File: src/rtl/dma_sequencer.sv
// Command-driven multi-beat DMA sequencer between the core data memory port
// and the CGRA local buffer. Handles one STC/LFC/SCA command at a time and
// reports completion, errors and the active mode. All outputs are registered.
module dma_sequencer #(
  parameter int unsigned ADDR_W  = 32,
  parameter int unsigned DATA_W  = 32,
  parameter int unsigned LEN_W   = 8,
  parameter int unsigned CGRA_AW = 6,
  parameter int unsigned TO_W    = 16
) (
  input  logic               clk_i,
  input  logic               rst_ni,
  // command interface
  input  logic               cmd_valid_i,
  output logic               cmd_ready_o,
  input  logic [9:0]         funct_i,
  input  logic [ADDR_W-1:0]  mem_base_i,
  input  logic [CGRA_AW-1:0] cgra_base_i,
  input  logic [LEN_W-1:0]   len_i,
  input  logic [TO_W-1:0]    timeout_i,
  // data memory port
  output logic               mem_req_o,
  output logic               mem_we_o,
  output logic [ADDR_W-1:0]  mem_addr_o,
  output logic [DATA_W-1:0]  mem_wdata_o,
  input  logic               mem_gnt_i,
  input  logic               mem_rvalid_i,
  input  logic [DATA_W-1:0]  mem_rdata_i,
  // CGRA local buffer and control
  output logic               cgra_we_o,
  output logic               cgra_re_o,
  output logic [CGRA_AW-1:0] cgra_addr_o,
  output logic [DATA_W-1:0]  cgra_wdata_o,
  input  logic [DATA_W-1:0]  cgra_rdata_i,
  output logic               cgra_start_o,
  input  logic               cgra_done_i,
  // status
  output logic               busy_o,
  output logic               done_o,
  output logic               err_o,
  output logic [1:0]         dma_ctrl_o
);

  localparam int unsigned BeatBytes = DATA_W / 8;

  typedef enum logic [3:0] {
    StIdle, StMreq, StMwait, StCwr, StCrd, StCwait, StMwr, StStart, StRun, StDone
  } state_e;

  state_e state_q, state_d;

  // latched command and working registers
  logic [1:0]         mode_q, mode_d;
  logic [ADDR_W-1:0]  mem_base_q, mem_base_d;
  logic [CGRA_AW-1:0] cgra_base_q, cgra_base_d;
  logic [LEN_W-1:0]   len_q, len_d;
  logic [LEN_W-1:0]   beat_q, beat_d, beat_inc;
  logic [TO_W-1:0]    timeout_q, timeout_d;
  logic [TO_W-1:0]    run_cnt_q, run_cnt_d, run_cnt_inc;
  logic [DATA_W-1:0]  data_q, data_d;
  logic               err_flag_q, err_flag_d;

  // registered outputs
  logic               cmd_ready_q, cmd_ready_d;
  logic               mem_req_q, mem_req_d;
  logic               mem_we_q, mem_we_d;
  logic [ADDR_W-1:0]  mem_addr_q, mem_addr_d;
  logic [DATA_W-1:0]  mem_wdata_q, mem_wdata_d;
  logic               cgra_we_q, cgra_we_d;
  logic               cgra_re_q, cgra_re_d;
  logic [CGRA_AW-1:0] cgra_addr_q, cgra_addr_d;
  logic [DATA_W-1:0]  cgra_wdata_q, cgra_wdata_d;
  logic               cgra_start_q, cgra_start_d;
  logic               busy_q, busy_d;
  logic               done_q, done_d;
  logic               err_q, err_d;
  logic [1:0]         dma_ctrl_q, dma_ctrl_d;

  logic accept, last_beat, timed_out;

  assign accept      = cmd_valid_i && cmd_ready_q;
  assign beat_inc    = beat_q + LEN_W'(1);
  assign last_beat   = (beat_inc == len_q);
  assign run_cnt_inc = run_cnt_q + TO_W'(1);
  // run_cnt_q counts completed RUN cycles; the limit hits at the end of the Nth one
  assign timed_out   = (timeout_q != '0) && (run_cnt_inc == timeout_q);

  // Next-state and working-register update
  always_comb begin
    state_d     = state_q;
    mode_d      = mode_q;
    mem_base_d  = mem_base_q;
    cgra_base_d = cgra_base_q;
    len_d       = len_q;
    beat_d      = beat_q;
    timeout_d   = timeout_q;
    run_cnt_d   = run_cnt_q;
    data_d      = data_q;
    err_flag_d  = err_flag_q;

    unique case (state_q)
      StIdle: begin
        if (accept) begin
          mem_base_d  = mem_base_i;
          cgra_base_d = cgra_base_i;
          len_d       = len_i;
          timeout_d   = timeout_i;
          beat_d      = '0;
          run_cnt_d   = '0;
          err_flag_d  = 1'b0;
          unique case (funct_i)
            10'd1: begin
              mode_d  = 2'b01;
              state_d = (len_i == '0) ? StDone : StMreq;
            end
            10'd2: begin
              mode_d  = 2'b10;
              state_d = (len_i == '0) ? StDone : StCrd;
            end
            10'd3: begin
              mode_d  = 2'b11;
              state_d = StStart;
            end
            default: begin
              mode_d     = 2'b00;
              err_flag_d = 1'b1;
              state_d    = StDone;
            end
          endcase
        end
      end
      StMreq: begin
        if (mem_gnt_i) state_d = StMwait;
      end
      StMwait: begin
        if (mem_rvalid_i) begin
          data_d  = mem_rdata_i;
          state_d = StCwr;
        end
      end
      StCwr: begin
        if (last_beat) begin
          state_d = StDone;
        end else begin
          beat_d  = beat_inc;
          state_d = StMreq;
        end
      end
      StCrd: begin
        state_d = StCwait;
      end
      StCwait: begin
        data_d  = cgra_rdata_i;
        state_d = StMwr;
      end
      StMwr: begin
        if (mem_gnt_i) begin
          if (last_beat) begin
            state_d = StDone;
          end else begin
            beat_d  = beat_inc;
            state_d = StCrd;
          end
        end
      end
      StStart: begin
        // cgra_done_i is deliberately not looked at here
        run_cnt_d = '0;
        state_d   = StRun;
      end
      StRun: begin
        if (cgra_done_i) begin
          state_d = StDone;
        end else if (timed_out) begin
          err_flag_d = 1'b1;
          state_d    = StDone;
        end else begin
          run_cnt_d = run_cnt_inc;
        end
      end
      StDone: begin
        state_d = StIdle;
      end
      default: begin
        state_d = StIdle;
      end
    endcase
  end

  // Output values for the coming cycle, decoded from the next state
  always_comb begin
    cmd_ready_d  = (state_d == StIdle);
    busy_d       = (state_d != StIdle);
    mem_req_d    = (state_d == StMreq) || (state_d == StMwr);
    mem_we_d     = (state_d == StMwr);
    mem_addr_d   = '0;
    mem_wdata_d  = '0;
    cgra_we_d    = (state_d == StCwr);
    cgra_re_d    = (state_d == StCrd);
    cgra_addr_d  = '0;
    cgra_wdata_d = '0;
    cgra_start_d = (state_d == StStart);
    done_d       = (state_d == StDone);
    err_d        = (state_d == StDone) && err_flag_d;
    dma_ctrl_d   = (state_d == StIdle) ? 2'b00 : mode_d;

    if (mem_req_d) begin
      mem_addr_d = mem_base_d + ADDR_W'(beat_d) * ADDR_W'(BeatBytes);
    end
    if (mem_we_d) begin
      mem_wdata_d = data_d;
    end
    if (cgra_we_d || cgra_re_d) begin
      cgra_addr_d = cgra_base_d + CGRA_AW'(beat_d);
    end
    if (cgra_we_d) begin
      cgra_wdata_d = data_d;
    end
  end

  // State, working registers and registered outputs
  always_ff @(posedge clk_i or negedge rst_ni) begin
    if (!rst_ni) begin
      state_q      <= StIdle;
      mode_q       <= '0;
      mem_base_q   <= '0;
      cgra_base_q  <= '0;
      len_q        <= '0;
      beat_q       <= '0;
      timeout_q    <= '0;
      run_cnt_q    <= '0;
      data_q       <= '0;
      err_flag_q   <= 1'b0;
      cmd_ready_q  <= 1'b0;
      busy_q       <= 1'b0;
      mem_req_q    <= 1'b0;
      mem_we_q     <= 1'b0;
      mem_addr_q   <= '0;
      mem_wdata_q  <= '0;
      cgra_we_q    <= 1'b0;
      cgra_re_q    <= 1'b0;
      cgra_addr_q  <= '0;
      cgra_wdata_q <= '0;
      cgra_start_q <= 1'b0;
      done_q       <= 1'b0;
      err_q        <= 1'b0;
      dma_ctrl_q   <= '0;
    end else begin
      state_q      <= state_d;
      mode_q       <= mode_d;
      mem_base_q   <= mem_base_d;
      cgra_base_q  <= cgra_base_d;
      len_q        <= len_d;
      beat_q       <= beat_d;
      timeout_q    <= timeout_d;
      run_cnt_q    <= run_cnt_d;
      data_q       <= data_d;
      err_flag_q   <= err_flag_d;
      cmd_ready_q  <= cmd_ready_d;
      busy_q       <= busy_d;
      mem_req_q    <= mem_req_d;
      mem_we_q     <= mem_we_d;
      mem_addr_q   <= mem_addr_d;
      mem_wdata_q  <= mem_wdata_d;
      cgra_we_q    <= cgra_we_d;
      cgra_re_q    <= cgra_re_d;
      cgra_addr_q  <= cgra_addr_d;
      cgra_wdata_q <= cgra_wdata_d;
      cgra_start_q <= cgra_start_d;
      done_q       <= done_d;
      err_q        <= err_d;
      dma_ctrl_q   <= dma_ctrl_d;
    end
  end

  assign cmd_ready_o  = cmd_ready_q;
  assign busy_o       = busy_q;
  assign mem_req_o    = mem_req_q;
  assign mem_we_o     = mem_we_q;
  assign mem_addr_o   = mem_addr_q;
  assign mem_wdata_o  = mem_wdata_q;
  assign cgra_we_o    = cgra_we_q;
  assign cgra_re_o    = cgra_re_q;
  assign cgra_addr_o  = cgra_addr_q;
  assign cgra_wdata_o = cgra_wdata_q;
  assign cgra_start_o = cgra_start_q;
  assign done_o       = done_q;
  assign err_o        = err_q;
  assign dma_ctrl_o   = dma_ctrl_q;

endmodule

File: config.mk
export PLATFORM = asap7
export DESIGN_NAME = dma_sequencer
export DESIGN_NICKNAME = d
export VERILOG_FILES = /design/src/rtl/dma_sequencer.sv
export SDC_FILE = /design/constraint.sdc
export NUM_CORES = 1
export LEC_CHECK = 0
export BUFFER_PORTS_ARGS = -buffer_cell BUFx2_ASAP7_75t_R
export CAP_MARGIN = 20
export CORE_ASPECT_RATIO = 1.5
export CORE_MARGIN = 0.75
export CORE_UTILIZATION = 57
export CORNER = BC
export CTS_CLUSTER_DIAMETER = 5
export CTS_CLUSTER_SIZE = 12
export DETAILED_ROUTE_END_ITERATION = 10
export GPL_ROUTABILITY_DRIVEN = 0
export GPL_TIMING_DRIVEN = 0
export PLACE_DENSITY = 0.87
export SLEW_MARGIN = 0
export SYNTH_ARGS = -nofsm -noshare
export SYNTH_HDL_FRONTEND = slang
export SYNTH_SLANG_ARGS = --single-unit
File: constraint.sdc
# times in ps, capacitances in fF
create_clock -name clk_i -period 520 [get_ports clk_i]
set_input_delay 52 -clock clk_i [delete_from_list [all_inputs] [get_ports clk_i]]
set_output_delay 52 -clock clk_i [all_outputs]
set_load 1 [all_outputs]
==> impl_metrics.env <==
export IMPL_p_leak_nw=117.2
export IMPL_crit_start="beat_q[0]"
export IMPL_dp_cells=1862
export IMPL_drc=0
export IMPL_ff2ff_path_depth=21
export IMPL_report_final_slew_viol_count=0
export IMPL_rsz0062_at_grt="no"
export IMPL_setup_tns_ps=0
export IMPL_grt_pass1_wl_um=6353
export IMPL_wl_per_cell_um=2.108
export IMPL_r2r_end="mem_addr_o[10]"
export IMPL_num_vias=13510
export IMPL_grt_max_degree=94
export IMPL_drv_cap=0
export IMPL_ios=255
export IMPL_portBuffers=254
export IMPL_async_flop_share_pct=100.0
export IMPL_layoutNonFillerInstCount=1989
export IMPL_drtPass1Iterations=4
export IMPL_clock_path_buffers=3
export IMPL_cp_data_arrival_time_ps=558
export IMPL_final_antenna_net_count=0
export IMPL_reg2reg_setup_slack_ps=17
export IMPL_slew_headroom_pct=56.82
export IMPL_start_kind="flop"
export IMPL_crit_fanout=10
export IMPL_final_util_pct=73.42
export IMPL_period_needed_ps=503.0
export IMPL_layout_commonest_cell="BUFx2"
export IMPL_grt_usage_pct=13.15
export IMPL_die_y_um=23.22
export IMPL_overflow=0
export IMPL_powerDensity_nw_per_um2=13970
export IMPL_initial_core_util_pct=57.36
export IMPL_synth_avg_cell_area_um2=0.1483
export IMPL_synth_area_um2=179.3
export IMPL_end_kind="flop"
export IMPL_coreArea_um2=312.6
export IMPL_clk_pin_slew_worst_paths_ps=10
export IMPL_worstSetupPathType="reg -> reg"
export IMPL_required_ps=575
export IMPL_holdPathStages=2
export IMPL_cp_slowest_cell="DFFASRHQNx1"
export IMPL_wirelength_um=4193
export IMPL_drtIter0Drc=330
export IMPL_status="finished clean"
export IMPL_hold_viol_final=0
export IMPL_diodes=0
export IMPL_yosys_register_bits=238
export IMPL_reg2reg_from="beat_q[0]"
export IMPL_numCtsBuffers=26
export IMPL_crit_path_frequent_cell="BUFx6f"
export IMPL_min_to="data_q[17]"
export IMPL_finalClockSkew_ps=7.076
export IMPL_dieWidth_um=15.98
export IMPL_setup_violations_final=0
export IMPL_ys_warn_count=1
export IMPL_final_cell_mix="405 x BUFx2, 238 x DFFASRHQNx1, 238 x TIEHIx1, 208 x INVx1, 116 x AND2x2"
export IMPL_hp_class="in -> reg"
export IMPL_die_area_um2=371.1
export IMPL_crit_chain="BUFx6f > OR5x1 > BUFx6f > OAI21x1 > AND4x1 > OA211x2 > BUFx6f > OR3x1 > AOI21x1 > AOI21x1 > INVx1 > FAx1 > INVx1 > AND3x1 > OAI22x1 > AOI211x1 > OR3x1 > BUFx3 > NAND2x1 > XNOR2x2 > AND2x2"
export IMPL_cts_root_buf="BUFx8"
export IMPL_synth_cells=1209
export IMPL_via_per_inst=6.790
export IMPL_placementRows=80
export IMPL_whs_ps=1.573
export IMPL_worst_slew_pin_slew_ps=138.2
export IMPL_clk_latency_ps=71
export IMPL_ys_seq_area_share_pct=50.32
export IMPL_post_route_period_util_pct=96.73
export IMPL_syn2layout_area_growth_pct=28.00
export IMPL_clock_fmax_mhz=1988
export IMPL_h_tree_depth=1
export IMPL_place_hpwl_um=3005
export IMPL_worst_hold_startpoint="cgra_rdata_i[17]"
export IMPL_fin_nets=1969
export IMPL_slowest_delay_ps=42
export IMPL_grt_pass1_vias=12520
export IMPL_cts_resized=0
export IMPL_synth_flop_cell="DFFASRHQNx1"
export IMPL_cts_tree="done"
export IMPL_irDropWorstVdd_uv=5411
export IMPL_synthDistinctLibCells=46
export IMPL_clock_sinks=238
export IMPL_drive_gt1_share_pct=40.46
-- synth_stat cells, types with 6 or more instances --
master / instances / area (µm²)
OR3x1: 31 / 2.712
DFFASRHQNx1: 238 / 90.22
OR5x1: 10 / 1.166
AO32x1: 6 / 0.6998
XOR2x2: 23 / 3.689
AND2x2: 116 / 10.15
BUFx4f: 8 / 0.9331
OR2x2: 14 / 1.225
XNOR2x2: 29 / 4.651
NOR2x1: 47 / 4.112
AO221x1: 36 / 5.249
AND5x1: 10 / 1.166
AND3x1: 30 / 2.624
OR4x1: 16 / 1.633
OA21x2: 57 / 5.817
BUFx2: 59 / 4.301
INVx1: 208 / 9.098
NAND2x1: 61 / 5.336
NOR3x1: 6 / 0.9623
OA211x2: 21 / 2.449
BUFx3: 7 / 0.6124
AOI21x1: 15 / 1.750
AO21x1: 68 / 5.949
AND4x1: 17 / 1.735
OAI21x1: 30 / 3.499
-- state kept, by name, summed over array words and instances, names as in the netlist, 16 cells and up --
signal,count
cgra_wdata_o,32
data_q,32
mem_addr_o,32
mem_base_q,32
mem_wdata_o,32
run_cnt_q,16
timeout_q,16
-- where the power goes --
group	leakage, nW	internal [mW]	total [mW]	switching, mW
combinational	82.5	0.741	1.50	0.760
sequential	25.8	0.841	0.951	0.110
clock	8.92	0.467	0.754	0.287
-- cells by family (layout without fill, tap and decap cells) --
group,after synthesis,after routing,share of synthesized area [%]
and+or+nand+nor,369,369,19.19
buffers and inverters,289,672,8.814
AOI/OAI and AO/OA,249,249,15.92
DFF,238,238,50.32
xor gates and xnor gates,55,55,4.944
adders and majority gates,8,8,0.7887
other,1,238,0.02439
-- routing by layer --
metal | global-route usage, % | wire, µm | share of wire, %
M6 | 0 | 0 | 0
M2 | 25.46 | 1148 | 27
M3 | 31.74 | 2370 | 57
M5 | 3.282 | 165 | 3.9
M4 | 3.110 | 509 | 12
M7 | 0 | 0 | 0
-- worst max-delay path by stage --
stage          cells past startpoint             end  slack (ps)
3_3_place_gp                      21  mem_addr_o[10]          28
3_5_place_dp                      21  mem_addr_o[10]          24
2_1_floorplan                     21  mem_addr_o[14]          62
4_1_cts                           21  mem_addr_o[10]          21
6_report                          21  mem_addr_o[10]          17
5_1_grt                           21  mem_addr_o[10]           3
-- cell type report --
cell class	count	area (µm²)
buffer	79	6.576
tap	160	4.666
multi-input combinational	681	73.24
timing repair buffer	348	25.91
tie	238	10.41
sequential	238	90.22
fill	1356	83.09
clock inverter	6	0.7873
inverter	210	9.229
clock buffer	29	8.471
-- critical path: cells and delay by family, from the launching register on --
family / cells / cell delay, ps
buffers and inverters: 6 / 103
DFF: 1 / 42
AOI/OAI and AO/OA: 6 / 113
and+or+nand+nor: 7 / 167
adders and majority gates: 1 / 26
xor gates and xnor gates: 1 / 27
-- stage by stage --
step | instance area [µm²] | setup WS (ps) | power (mW)
after detailed placement | 213.5 | 24.34 | 2.425
after global routing | 229.5 | 2.815 | 3.295
after global placement | 212.9 | 28.13 | 2.403
after floorplan | 189.7 | 61.84 | 2.194
final | 229.5 | 17.02 | 3.205
after CTS | 228.7 | 21.22 | 3.191
-- timing repair --
item,in CTS,in global routing
endpoints found under the hold margin,111,13
hold buffers,81,11
setup buffers,0,0
Note: power is estimated with default switching activity, not from simulation.
